**config.mk**
```make
export PLATFORM = asap7
export DESIGN_NAME = mdu_issue_ctrl
export DESIGN_NICKNAME = d
export VERILOG_FILES = /design/src/rtl/mdu_issue_ctrl_pkg.sv /design/src/rtl/mdu_issue_ctrl_result_cache.sv /design/src/rtl/mdu_issue_ctrl.sv
export SDC_FILE = /design/constraint.sdc
export NUM_CORES = 1
export LEC_CHECK = 0
export BUFFER_PORTS_ARGS = -buffer_cell BUFx2_ASAP7_75t_R
export CORE_ASPECT_RATIO = 1.25
export CORE_MARGIN = 0.5
export CORE_UTILIZATION = 52
export CORNER = BC
export CTS_BUF_LIST = BUFx8_ASAP7_75t_R
export DETAILED_ROUTE_END_ITERATION = 10
export HOLD_SLACK_MARGIN = 8.0
export PLACE_DENSITY = 0.84
export SLEW_MARGIN = 20
export SYNTH_ARGS = -nofsm -noshare
export SYNTH_HDL_FRONTEND = slang
export SYNTH_SLANG_ARGS = --single-unit
```
**constraint.sdc**
```tcl
# times in ps, capacitances in fF
create_clock -name clk -period 236 [get_ports clk]
set_input_delay 23.6 -clock clk [delete_from_list [all_inputs] [get_ports clk]]
set_output_delay 23.6 -clock clk [all_outputs]
set_load 0.5 [all_outputs]
```
**src/rtl/mdu_issue_ctrl_pkg.sv**
```systemverilog
// Shared types for the execute-stage MDU issue controller: ALU opcodes, FSM states
// and opcode class helpers.
package mdu_issue_ctrl_pkg;

  localparam int unsigned XLEN = 32;

  typedef enum logic [4:0] {
    ALU_ADD, ALU_SUB, ALU_SLL, ALU_SLT, ALU_SLTU, ALU_XOR, ALU_SRL, ALU_SRA,
    ALU_OR, ALU_AND, ALU_MUL, ALU_MULH, ALU_MULHSU, ALU_MULHU,
    ALU_DIV, ALU_DIVU, ALU_REM, ALU_REMU
  } alu_op_e;

  typedef enum logic [1:0] {
    MDU_IDLE, MDU_EXEC, MDU_DONE, MDU_DRAIN
  } mdu_state_e;

  function automatic logic is_mext_op(input alu_op_e op);
    return op inside {ALU_MUL, ALU_MULH, ALU_MULHSU, ALU_MULHU,
                      ALU_DIV, ALU_DIVU, ALU_REM, ALU_REMU};
  endfunction

  function automatic logic is_div_op(input alu_op_e op);
    return op inside {ALU_DIV, ALU_DIVU, ALU_REM, ALU_REMU};
  endfunction

endpackage

```
**src/rtl/mdu_issue_ctrl_result_cache.sv**
```systemverilog
// One-entry result cache for M-extension ops; built only when MDU_RESULT_CACHE_EN is defined.
`ifdef MDU_RESULT_CACHE_EN
module mdu_result_cache
  import mdu_issue_ctrl_pkg::*;
(
  input  logic            clk,
  input  logic            reset,
  input  logic            inval,
  input  logic [XLEN-1:0] lk_a,
  input  logic [XLEN-1:0] lk_b,
  input  alu_op_e         lk_op,
  output logic            lk_hit_c,
  output logic [XLEN-1:0] lk_result_c,
  input  logic            fill_en,
  input  logic [XLEN-1:0] fill_a,
  input  logic [XLEN-1:0] fill_b,
  input  alu_op_e         fill_op,
  input  logic [XLEN-1:0] fill_result
);

  logic            valid_q;
  logic [XLEN-1:0] a_q, b_q, result_q;
  alu_op_e         op_q;

  // Invalidate wins over a same-cycle fill
  always_ff @(posedge clk) begin
    if (reset) begin
      valid_q  <= 1'b0;
      a_q      <= '0;
      b_q      <= '0;
      op_q     <= ALU_ADD;
      result_q <= '0;
    end else if (inval) begin
      valid_q <= 1'b0;
    end else if (fill_en) begin
      valid_q  <= 1'b1;
      a_q      <= fill_a;
      b_q      <= fill_b;
      op_q     <= fill_op;
      result_q <= fill_result;
    end
  end

  assign lk_hit_c    = valid_q && (lk_a == a_q) && (lk_b == b_q) && (lk_op == op_q);
  assign lk_result_c = result_q;

endmodule
`endif

```
**src/rtl/mdu_issue_ctrl.sv**
```systemverilog
// Execute-stage issue controller for the shared multi-cycle ALU/divider.
// Optional one-entry M-ext result cache enabled by defining MDU_RESULT_CACHE_EN.
module mdu_issue_ctrl
  import mdu_issue_ctrl_pkg::*;
#(
  parameter int unsigned TAG_W       = 4,
  parameter int unsigned TIMEOUT_CYC = 64
) (
  input  logic             clk,
  input  logic             reset,
  input  logic             req_valid,
  output logic             req_ready,
  input  logic [XLEN-1:0]  req_a,
  input  logic [XLEN-1:0]  req_b,
  input  alu_op_e          req_op,
  input  logic [TAG_W-1:0] req_tag,
  output logic             rsp_valid,
  input  logic             rsp_ready,
  output logic [XLEN-1:0]  rsp_result,
  output logic [TAG_W-1:0] rsp_tag,
  output logic             rsp_err,
  input  logic             flush,
  output logic             busy,
  output logic [XLEN-1:0]  alu_a,
  output logic [XLEN-1:0]  alu_b,
  output alu_op_e          alu_op,
  input  logic [XLEN-1:0]  alu_result,
  input  logic             alu_ready
);

  localparam int unsigned     CNT_W    = $clog2(TIMEOUT_CYC);
  localparam logic [CNT_W-1:0] CNT_LAST = CNT_W'(TIMEOUT_CYC - 1);

  mdu_state_e       state, state_nx;
  logic [CNT_W-1:0] cyc_cnt;
  logic [TAG_W-1:0] tag_q;
  logic             hit_pend;
  logic             accept, done_ok, timeout, hit;
  logic [XLEN-1:0]  hit_result;

  logic             rsp_valid_d, rsp_err_d, busy_d;
  logic [XLEN-1:0]  rsp_result_d, alu_a_d, alu_b_d;
  logic [TAG_W-1:0] rsp_tag_d;
  alu_op_e          alu_op_d;

  // A pending cache hit blocks new requests for its one IDLE cycle
  assign req_ready = (state == MDU_IDLE) && !flush && !hit_pend;
  assign accept    = req_valid && req_ready;
  // The first EXEC cycle's ready may still reflect the previous divide, so it is ignored
  assign done_ok   = (state == MDU_EXEC) && !flush && alu_ready && (cyc_cnt != '0);
  assign timeout   = (state == MDU_EXEC) && !flush && !done_ok && (cyc_cnt == CNT_LAST);

`ifdef MDU_RESULT_CACHE_EN
  logic cache_hit_c;

  mdu_result_cache u_cache (
    .clk        (clk),
    .reset      (reset),
    .inval      (timeout),
    .lk_a       (req_a),
    .lk_b       (req_b),
    .lk_op      (req_op),
    .lk_hit_c   (cache_hit_c),
    .lk_result_c(hit_result),
    .fill_en    (done_ok && is_mext_op(alu_op)),
    .fill_a     (alu_a),
    .fill_b     (alu_b),
    .fill_op    (alu_op),
    .fill_result(alu_result)
  );

  assign hit = accept && is_mext_op(req_op) && cache_hit_c;
`else
  assign hit        = 1'b0;
  assign hit_result = '0;
`endif

  // State and registered outputs
  always_ff @(posedge clk) begin
    if (reset) begin
      state      <= MDU_IDLE;
      rsp_valid  <= 1'b0;
      rsp_err    <= 1'b0;
      rsp_result <= '0;
      rsp_tag    <= '0;
      busy       <= 1'b0;
      alu_a      <= '0;
      alu_b      <= '0;
      alu_op     <= ALU_ADD;
    end else begin
      state      <= state_nx;
      rsp_valid  <= rsp_valid_d;
      rsp_err    <= rsp_err_d;
      rsp_result <= rsp_result_d;
      rsp_tag    <= rsp_tag_d;
      busy       <= busy_d;
      alu_a      <= alu_a_d;
      alu_b      <= alu_b_d;
      alu_op     <= alu_op_d;
    end
  end

  // Next state; flush takes priority everywhere
  always_comb begin
    state_nx = state;
    unique case (state)
      MDU_IDLE: begin
        if (hit_pend && !flush)  state_nx = MDU_DONE;
        else if (accept && !hit) state_nx = MDU_EXEC;
      end
      MDU_EXEC: begin
        if (flush)                   state_nx = MDU_DRAIN;
        else if (done_ok)            state_nx = MDU_DONE;
        else if (timeout)            state_nx = MDU_DRAIN;
      end
      MDU_DONE: begin
        if (flush || rsp_ready)      state_nx = MDU_IDLE;
      end
      MDU_DRAIN: begin
        if (alu_ready)               state_nx = (rsp_err && !flush) ? MDU_DONE : MDU_IDLE;
      end
      default:                       state_nx = MDU_IDLE;
    endcase
  end

  // Next values of the registered outputs
  always_comb begin
    rsp_valid_d  = (state_nx == MDU_DONE);
    busy_d       = (state_nx != MDU_IDLE);
    rsp_result_d = rsp_result;
    rsp_tag_d    = rsp_tag;
    rsp_err_d    = rsp_err;
    alu_a_d      = alu_a;
    alu_b_d      = alu_b;
    alu_op_d     = ALU_ADD;
    if (accept) begin
      alu_a_d   = req_a;
      alu_b_d   = req_b;
      rsp_err_d = 1'b0;
    end
    if (state_nx == MDU_EXEC) alu_op_d = accept ? req_op : alu_op;
    if (hit) begin
      rsp_result_d = hit_result;
      rsp_tag_d    = req_tag;
    end
    if (done_ok) begin
      rsp_result_d = alu_result;
      rsp_tag_d    = tag_q;
      rsp_err_d    = 1'b0;
    end
    if (timeout) begin
      rsp_result_d = '0;
      rsp_tag_d    = tag_q;
      rsp_err_d    = 1'b1;
    end
    if (flush) rsp_err_d = 1'b0;
  end

  // Tag latch, saturating EXEC cycle counter, cache-hit pending flag
  always_ff @(posedge clk) begin
    if (reset) begin
      cyc_cnt  <= '0;
      tag_q    <= '0;
      hit_pend <= 1'b0;
    end else begin
      hit_pend <= hit;
      if (accept) begin
        cyc_cnt <= '0;
        tag_q   <= req_tag;
      end else if ((state == MDU_EXEC) && (cyc_cnt != CNT_LAST)) begin
        cyc_cnt <= cyc_cnt + CNT_W'(1);
      end
    end
  end

endmodule
```
==> out/qor.yml, run 1 <==
die:
  fp.dieW_um: 11.61
  io_pins: 220
  core.rowCount: 48
  core_area_um2: 136.5
  die_y_um: 14.26
  initial_core_util_pct: 53.61
  fp.dieArea_um2: 165.6
critical_path:
  crit_path_end_kind: "flop"
  critical-path-slowest-cell: "DFFHQNx1"
  cp.required_ps: 280
  r2r-end: "alu_a[30]$_SDFFE_PP0P_"
  crit_chain: "NAND2x2 -> OR3x2 -> BUFx3 -> OR2x2 -> OA211x2"
  endpoint: "alu_a[30]$_SDFFE_PP0P_"
  regToRegSetupSlack_ps: 29
  path_max_fanout: 35
  r2r_cells: 5
  r2r_start: "state[0]$_SDFF_PP0_"
  crit_cells: 5
  cp-start-kind: "flop"
  crit_start: "state[0]$_SDFF_PP0_"
  crit_family: "simple AND/OR/NAND/NOR gates"
  crit_type: "reg -> reg"
  crit_buf_inv: 1
  cp.arrival_ps: 251
  worst_path_largest_cell_delay_ps: 62
cells_and_area:
  area_growth_syn_to_layout_pct: 29.22
  drive_gt1_share_pct: 58.15
  nets: 889
  diodes: 0
  fillers: 649
  layout.cells.non_filler: 887
  fin_area_um2: 94.54
drt:
  drt_iter0_drc: 138
  drc: 0
  wl_m4_um: 237
  wl_per_cell_um: 1.784
  drtPass1Iterations: 6
  vias_per_cell: 6.614
  wl_m2_um: 549
  wl_m3_um: 708
  highest_layer: "M5"
  finalWirelength_um: 1582
  via_count: 5867
  drtAntennaViolNets: 0
clock_network:
  clk_pin_slew_worst_paths_ps: 13
  cts-htree-levels: 4
  tritoncts: "done"
  cts_made_buffers: 17
  clockRootBuffer: "BUFx8"
  clk_latency_ps: 46
  cts_buffer_depth: 2
  post-cts-setup-buffers: 0
  clock_sinks: 120
global_routing:
  grt_max_degree: 51
  grt_overflow: 0
  track_usage_pct: 11.70
  grt_pass1_vias: 5661
  grt_pass1_wl_um: 2543
synthesis:
  synth-seq-area-share_pct: 47.83
  synth_area_um2: 73.16
  avgSynthCellArea_um2: 0.1306
  yosys_register_bits: 120
  syn_inst: 560
  yosysWarnings: 1
  ys_types: 26
  syn_nets: 671
power_and_ir_drop:
  vdd_ir_drop_max_mv: 8.810
  total_power_w: 0.001803
  p_leak_nw: 62.71
  power.density_nw_per_um2: 19070
timing:
  hold_viol_final: 0
  rsz0062_at_grt: "false"
  period_share_pct: 87.61
  tightest_slew_ps: 91.77
  timing.final.ws_setup_ps: 29.24
  fmax_ghz: 4.836
  fin_tns_setup_ps: 0
  slew_violations: 0
  period_needed_ps: 206.8
  relSlewSlack_pct: 71.32
  setup_viol: 0
  fin_worst_skew_ps: 2.788
flow_run:
  drv_cap: 0
place:
  portBuffers: 219
  gp_congestion: 0.5742
  dpl_cell_area_um2: 89.55
  placed_cells: 845
  pre_cts_ws_ps: 28.65
  hpwl_um: 1154
worst_hold_path:
  hold_class: "in -> reg"
run_status:
  status: "complete, no violations"
flip-flops by register name, summed over array words and instances (netlist names):
signal	flops
alu_op	5
alu_a	32
tag_q	4
rsp_tag	4
cyc_cnt	6
rsp_err	1
rsp_result	32
state	2
busy	1
rsp_valid	1
alu_b	32
Yosys cell counts:
| master | instances | area, um^2 |
|---|---|---|
| BUFx6f | 7 | 1.021 |
| AND3x1 | 5 | 0.4374 |
| OA21x2 | 2 | 0.2041 |
| BUFx3 | 2 | 0.1750 |
| DFFHQNx1 | 120 | 34.99 |
| OR2x2 | 67 | 5.861 |
| BUFx2 | 33 | 2.406 |
| OA31x2 | 2 | 0.4374 |
| AO31x2 | 1 | 0.2333 |
| AND4x1 | 13 | 1.327 |
| AOI21x1 | 1 | 0.1166 |
| OR3x1 | 40 | 3.499 |
| AO32x1 | 1 | 0.1166 |
| NAND2x2 | 2 | 0.2916 |
| OR3x2 | 1 | 0.1021 |
| AO21x1 | 10 | 0.8748 |
| AOI211x1 | 1 | 0.1750 |
| INVx1 | 116 | 5.074 |
| OR4x1 | 3 | 0.3062 |
| OA211x2 | 108 | 12.60 |
| OR5x1 | 1 | 0.1166 |
| NAND2x1 | 6 | 0.5249 |
| OAI21x1 | 4 | 0.4666 |
| AND2x2 | 5 | 0.4374 |
| AOI221x1 | 5 | 1.021 |
| NOR2x1 | 4 | 0.3499 |
how the worst min path moves through the flow:
stage,from,endpoint,slack (ps),depth (start not counted)
floorplan,req_tag[0],tag_q[0]$_SDFFE_PP0P_,35,1
global placement,reset,cyc_cnt[5]$_SDFFE_PP0P_,40,2
detailed placement,reset,cyc_cnt[5]$_SDFFE_PP0P_,40,2
CTS,req_tag[0],tag_q[0]$_SDFFE_PP0P_,8,3
global route,alu_result[23],rsp_result[23]$_SDFFE_PP0P_,9,3
finish,alu_result[18],rsp_result[18]$_SDFFE_PP0P_,11,3
layout by cell type (no fill, tap or decap), types with 5 or more instances in the layout:
cell type  instances
BUFx3              9
BUFx8             17
AND2x2             5
OR2x2             67
AND4x1            13
INVx1            117
OR3x1             40
AND3x1             5
AO21x1            10
NAND2x1            6
AOI221x1           5
DFFHQNx1         120
BUFx2            229
OA211x2          108
power by group:
part	leakage [nW]	internal [W]	switching (W)	total (W)
registers	19.6	0.000825	0.0000152	0.000841
logic	39.6	0.000145	0.000115	0.000259
clock network	3.53	0.000361	0.000342	0.000703
stage by stage:
stage | hold slack [ps] | util [%]
after CTS | 8.316 | 69.06
after global placement | 40.20 | 65.62
after detailed placement | 40.38 | 65.62
final | 11.49 | 69.27
after global routing | 9.204 | 69.27
after floorplan | 34.68 | -
final cells by class:
type	instances	area, um^2	area share, %
Clock buffer	17	2.974	3.146
Inverter	116	5.074	5.367
Tap cell	96	2.799	2.961
Timing Repair Buffer	241	17.92	18.95
Multi-Input combinational cell	282	29.50	31.20
Clock inverter	15	1.283	1.357
Sequential cell	120	34.99	37.01
logic make-up (layout without fill, tap and decap cells):
group | Yosys count | count (layout) | synth area share, %
AND/OR/NAND/NOR | 147 | 147 | 18.11
flip-flops | 120 | 120 | 47.83
AO/OA/AOI/OAI | 135 | 135 | 22.20
buffers and inverters | 158 | 389 | 11.86
per-layer routing:
layer,vias up,global-route usage (%)
M1,2309,-
M2,2972,24.88
M3,471,21.92
M4,115,6.058
M5,0,4.962
M6,0,0
M7,-,0
worst min-delay path: cells and delay by family:
kind | cells | cell delay [ps]
compound gates | 1 | 16
simple gates | 1 | 9
buf+inv | 1 | 10
repair_timing:
action	4_1_cts	5_1_grt
endpoints found under the hold margin	10	4
hold buffers	6	4
gates resized for setup	0	0
No activity file was read; power rests on OpenSTA's default activity.
==> run 2, diff against run 1 <==
Settings changed: MAX_ROUTING_LAYER set to M5.
==> run 2 against run 1 <==
Net effect: flip-flop and latch count unchanged; global-route usage increased by 3.3 points; fmax fell by 0.48%; sequential share of layout area is essentially flat; via count is 1.3% lower; combinational power about the same; cell count did not move; non-clock buffer count is the same; highest routed layer unchanged.
==> out/qor.yml, run 2 (same netlist as run 1, synthesis figures left out) <==
run_status:
  status: "complete, no violations"
die:
  fp.dieW_um: 11.61
  fp.dieArea_um2: 165.6
  core_area_um2: 136.5
  io_pins: 220
  core.rowCount: 48
  die_y_um: 14.26
  initial_core_util_pct: 53.61
clock_network:
  cts_hold_buffers: 6
  tritoncts: "done"
  clockRootBuffer: "BUFx8"
  clk_latency_ps: 46
  post-cts-setup-buffers: 0
  cts_buffer_depth: 2
  cts-htree-levels: 4
  ctsResizeCount: 0
  cts_made_buffers: 17
  clk_pin_slew_worst_paths_ps: 12
  clock_sinks: 120
power_and_ir_drop:
  power.density_nw_per_um2: 19250
  total_power_w: 0.001822
  vdd_ir_drop_max_mv: 8.010
  p_leak_nw: 62.83
timing:
  slew_violations: 0
  rsz0062_at_grt: "false"
  period_needed_ps: 207.8
  setup_viol: 0
  relSlewSlack_pct: 72.47
  fin_tns_setup_ps: 0
  period_share_pct: 88.03
  hold_viol_final: 0
  tightest_slew_ps: 88.10
  fin_worst_skew_ps: 3.279
  fmax_ghz: 4.813
  timing.hold.ws_ps: 11.56
critical_path:
  crit_family: "simple AND/OR/NAND/NOR gates"
  critical-path-slowest-cell: "DFFHQNx1"
  cp.required_ps: 280
  crit_type: "reg -> reg"
  crit_path_end_kind: "flop"
  crit_chain: "NAND2x2 -> OR3x2 -> BUFx3 -> OR2x2 -> OA211x2"
  cp-start-kind: "flop"
  cp.arrival_ps: 252
  crit_buf_inv: 1
  worst_path_largest_cell_delay_ps: 62
  path_max_fanout: 35
drt:
  drt_iter0_drc: 111
  drtPass1Iterations: 4
  wl_per_cell_um: 1.773
  vias_per_cell: 6.530
  drtAntennaViolNets: 0
  via_count: 5792
  drc: 0
  finalWirelength_um: 1573
cells_and_area:
  reg_top3: "alu_a: 32 flops, alu_b: 32 flops, rsp_result: 32 flops"
  area_growth_syn_to_layout_pct: 29.38
  diodes: 0
  final_common_cell: "BUFx2"
  drive_gt1_share_pct: 58.28
  final_cell_mix: "229 x BUFx2, 120 x DFFHQNx1, 116 x INVx1, 108 x OA211x2, 67 x OR2x2"
  nets: 889
global_routing:
  grt_pass1_wl_um: 2519
  grt_pass1_vias: 5594
  grt_max_degree: 51
  track_usage_pct: 15.03
  grt_overflow: 0
place:
  hpwl_um: 1138
  portBuffers: 219
  gp_congestion: 0.6288
flow_run:
  drv_cap: 0
worst_hold_path:
  hold_class: "in -> reg"
## run 2: cell types whose count changed in the layout (fill, tap and decap cells not counted)
cell / before / now
INVx5: 4 / 2
BUFx8: 17 / 18
INVx1: 117 / 116
INVx3: 1 / 2
INVx6: 2 / 3
## run 2: layer usage
metal,vias to the layer above,track usage [%],wire [um]
M6,0,-,0
M1,2309,-,-
M4,109,5.817,229
M7,-,-,0
M2,2909,25.35,564
M3,465,21.13,689
M5,0,5.108,90
## run 2: final timing paths
| kind | startpoint | endpoint | slack, ps | depth (start not counted) |
|---|---|---|---|---|
| worst min-delay path | alu_result[6] | rsp_result[6]$_SDFFE_PP0P_ | 12 | 3 |
| worst max register to register | state[0]$_SDFF_PP0_ | alu_a[25]$_SDFFE_PP0P_ | 28 | 5 |
| worst min register to register | rsp_tag[2]$_SDFFE_PP0P_ | rsp_tag[2]$_SDFFE_PP0P_ | 42 | 1 |
| worst max-delay path | state[0]$_SDFF_PP0_ | alu_a[25]$_SDFFE_PP0P_ | 28 | 5 |
## run 2: worst reg2reg max path, stage by stage, from the launching register on
cell and delay (ps):
DFFHQNx1 62, NAND2x2 18, OR3x2 32, BUFx3 34, OR2x2 33, OA211x2 26
## run 2: stage by stage
stage          worst slack, ps  area [um^2]  instances  util (%)
3_5_place_dp             27.13        89.55        845     65.62
4_1_cts                  31.64        94.36        883     69.15
3_3_place_gp             30.93        89.55        845     65.62
6_report                 28.25        94.65        887     69.36
5_1_grt                  21.32        94.65        887     69.36
2_1_floorplan            45.30        73.16        560         -
## run 2: power breakdown
group | switching (W) | internal [W] | total [W]
Combinational | 0.000114 | 0.000144 | 0.000259
Sequential | 0.0000154 | 0.000825 | 0.000841
Clock | 0.000344 | 0.000378 | 0.000722
Total | 0.000473 | 0.00135 | 0.00182
## run 2: layout make-up
class,count,area [um^2]
Clock buffer,18,3.149
Clock inverter,14,1.225
Timing Repair Buffer,241,17.92
Inverter,116,5.074
Tap cell,96,2.799
Sequential cell,120,34.99
Fill cell,668,41.82
Multi-Input combinational cell,282,29.50
==> run 3, diff against run 2 <==
Settings changed: CORE_ASPECT_RATIO 1.25 to unset, CORE_MARGIN 0.5 to 1, CORE_UTILIZATION 52 to 50, CTS_BUF_LIST BUFx8_ASAP7_75t_R to BUFx16f_ASAP7_75t_R, PLACE_DENSITY 0.84 to 0.81.
==> run 3 against run 2 <==
Net effect: worst hold slack better by 0.54 ps; sequential power up 0.6%; routed wire length rose by 5.7%; via count is 0.85% higher; combinational power is essentially flat; flip-flop and latch count unchanged.
==> out/qor.yml, run 3 (same netlist as run 1, synthesis figures left out) <==
place:
  gp_congestion: 0.6533
  placed_cells: 838
  hpwl_um: 1238
  pre_cts_ws_ps: 22.53
  portBuffers: 219
critical_path:
  cp-start-kind: "flop"
  crit_chain: "INVx1 -> OR3x1 -> BUFx6f -> OR3x1 -> OA211x2"
  crit_start: "state[1]$_SDFF_PP0_"
  r2r_cells: 5
  cp.required_ps: 275
  r2r-end: "rsp_result[2]$_SDFFE_PP0P_"
  critical-path-slowest-cell: "DFFHQNx1"
  r2r_start: "state[1]$_SDFF_PP0_"
  path_max_fanout: 26
  crit_path_end_kind: "flop"
  cp.arrival_ps: 255
  regToRegSetupSlack_ps: 19
  worst_path_largest_cell_delay_ps: 57
  crit_type: "reg -> reg"
  path_common_cell: "OR3x1"
  endpoint: "rsp_result[2]$_SDFFE_PP0P_"
cells_and_area:
  multiInputGateArea_um2: 29.50
  reg_top3: "alu_a: 32 flops, alu_b: 32 flops, rsp_result: 32 flops"
  layout.cells.non_filler: 880
  diodes: 0
  regArea_um2: 34.99
  area_growth_syn_to_layout_pct: 33.16
  drive_gt1_share_pct: 58.21
  fillers: 667
  final_common_cell: "BUFx2"
  final_cell_mix: "229 x BUFx2, 120 x DFFHQNx1, 117 x INVx1, 108 x OA211x2, 67 x OR2x2"
  nets: 890
die:
  core.rowCount: 44
  initial_core_util_pct: 51.14
  core_area_um2: 143.1
  fp.dieArea_um2: 198.7
  fp.dieW_um: 14.10
  io_pins: 220
  die_y_um: 14.10
power_and_ir_drop:
  vdd_ir_drop_max_mv: 7.099
  power.density_nw_per_um2: 23480
  p_leak_nw: 66.42
timing:
  period_share_pct: 91.75
  hold_viol_final: 0
  relSlewSlack_pct: 65.10
  slew_violations: 0
  tightest_slew_ps: 111.7
  setup_viol: 0
  timing.final.ws_setup_ps: 19.47
  fin_tns_setup_ps: 0
  fmax_ghz: 4.618
  period_needed_ps: 216.5
  fin_worst_skew_ps: 4.457
  rsz0062_at_grt: "false"
run_status:
  status: "complete, no violations"
drt:
  wl_per_cell_um: 1.889
  drtAntennaViolNets: 0
  drc: 0
  drtPass1Iterations: 3
  vias_per_cell: 6.638
  drt_iter0_drc: 152
  via_count: 5841
  finalWirelength_um: 1662
clock_network:
  clockRootBuffer: "BUFx16f"
  cts-htree-levels: 4
  tritoncts: "done"
  clk_latency_ps: 46
  clock_sinks: 120
  clk_pin_slew_worst_paths_ps: 9
  cts_buffer_depth: 2
  cts_made_buffers: 17
flow_run:
  drv_cap: 0
global_routing:
  grt_max_degree: 57
  track_usage_pct: 13.39
  grt_pass1_wl_um: 2620
  grt_pass1_vias: 5684
  grt_overflow: 0
worst_hold_path:
  hold_class: "in -> reg"
run 3: cell types whose count changed in the layout (fill, tap and decap cells not counted), sizes merged:
cell | previous run | this run
BUF | 259 | 262
INV | 130 | 128
run 3: worst max-delay path, delay by kind of cell (launching register included):
family / cells / cell delay (ps)
buffers and inverters: 2 / 48
AOI/OAI and AO/OA: 1 / 25
and+or+nand+nor: 2 / 69
DFF: 1 / 57
run 3: final cells by class:
| class | instances | share of cell area, % |
|---|---|---|
| Timing Repair Buffer | 242 | 18.54 |
| Tap cell | 88 | 2.634 |
| Multi-Input combinational cell | 282 | 30.28 |
| Clock inverter | 12 | 0.8381 |
| Inverter | 116 | 5.208 |
| Sequential cell | 120 | 35.92 |
| Clock buffer | 20 | 6.585 |
run 3: per-layer routing:
| layer | vias to the layer above | routed length (um) | track usage, % |
|---|---|---|---|
| M2 | 2939 | 593 | 21.75 |
| M3 | 436 | 703 | 18.16 |
| M1 | 2311 | - | - |
| M6 | 0 | 0 | - |
| M4 | 155 | 199 | 4.856 |
| M7 | - | 0 | - |
| M5 | 0 | 166 | 6.294 |
run 3: what timing repair did:
item,in CTS,in global routing
resized for setup,0,0
setup buffers,0,0
hold endpoints to repair,10,0
hold buffers,10,0
run 3: worst min-delay path by stage:
stage / startpoint / depth (start not counted) / to / slack (ps)
after floorplan: req_tag[0] / 1 / tag_q[0]$_SDFFE_PP0P_ / 35
after global placement: reset / 2 / cyc_cnt[5]$_SDFFE_PP0P_ / 41
after detailed placement: reset / 2 / cyc_cnt[5]$_SDFFE_PP0P_ / 41
after CTS: alu_result[25] / 3 / rsp_result[25]$_SDFFE_PP0P_ / 8
after global routing: alu_result[25] / 3 / rsp_result[25]$_SDFFE_PP0P_ / 11
final: alu_result[16] / 3 / rsp_result[16]$_SDFFE_PP0P_ / 12
run 3: stage by stage:
stage | hold slack [ps] | utilization (%) | area [um^2] | power, W
5_1_grt | 10.61 | 68.10 | 97.42 | 0.002334
3_5_place_dp | 40.90 | 62.54 | 89.46 | 0.001118
2_1_floorplan | 34.68 | - | 73.16 | 0.001028
6_report | 12.10 | 68.10 | 97.42 | 0.002287
4_1_cts | 8.245 | 68.10 | 97.42 | 0.002294
3_3_place_gp | 41.12 | 62.54 | 89.46 | 0.001116
run 3: power by group:
group	switching (W)	internal [W]	total (W)
Sequential	0.0000156	0.000830	0.000846
Clock	0.000392	0.000790	0.00118
Combinational	0.000114	0.000146	0.000259
Total	0.000521	0.00177	0.00229
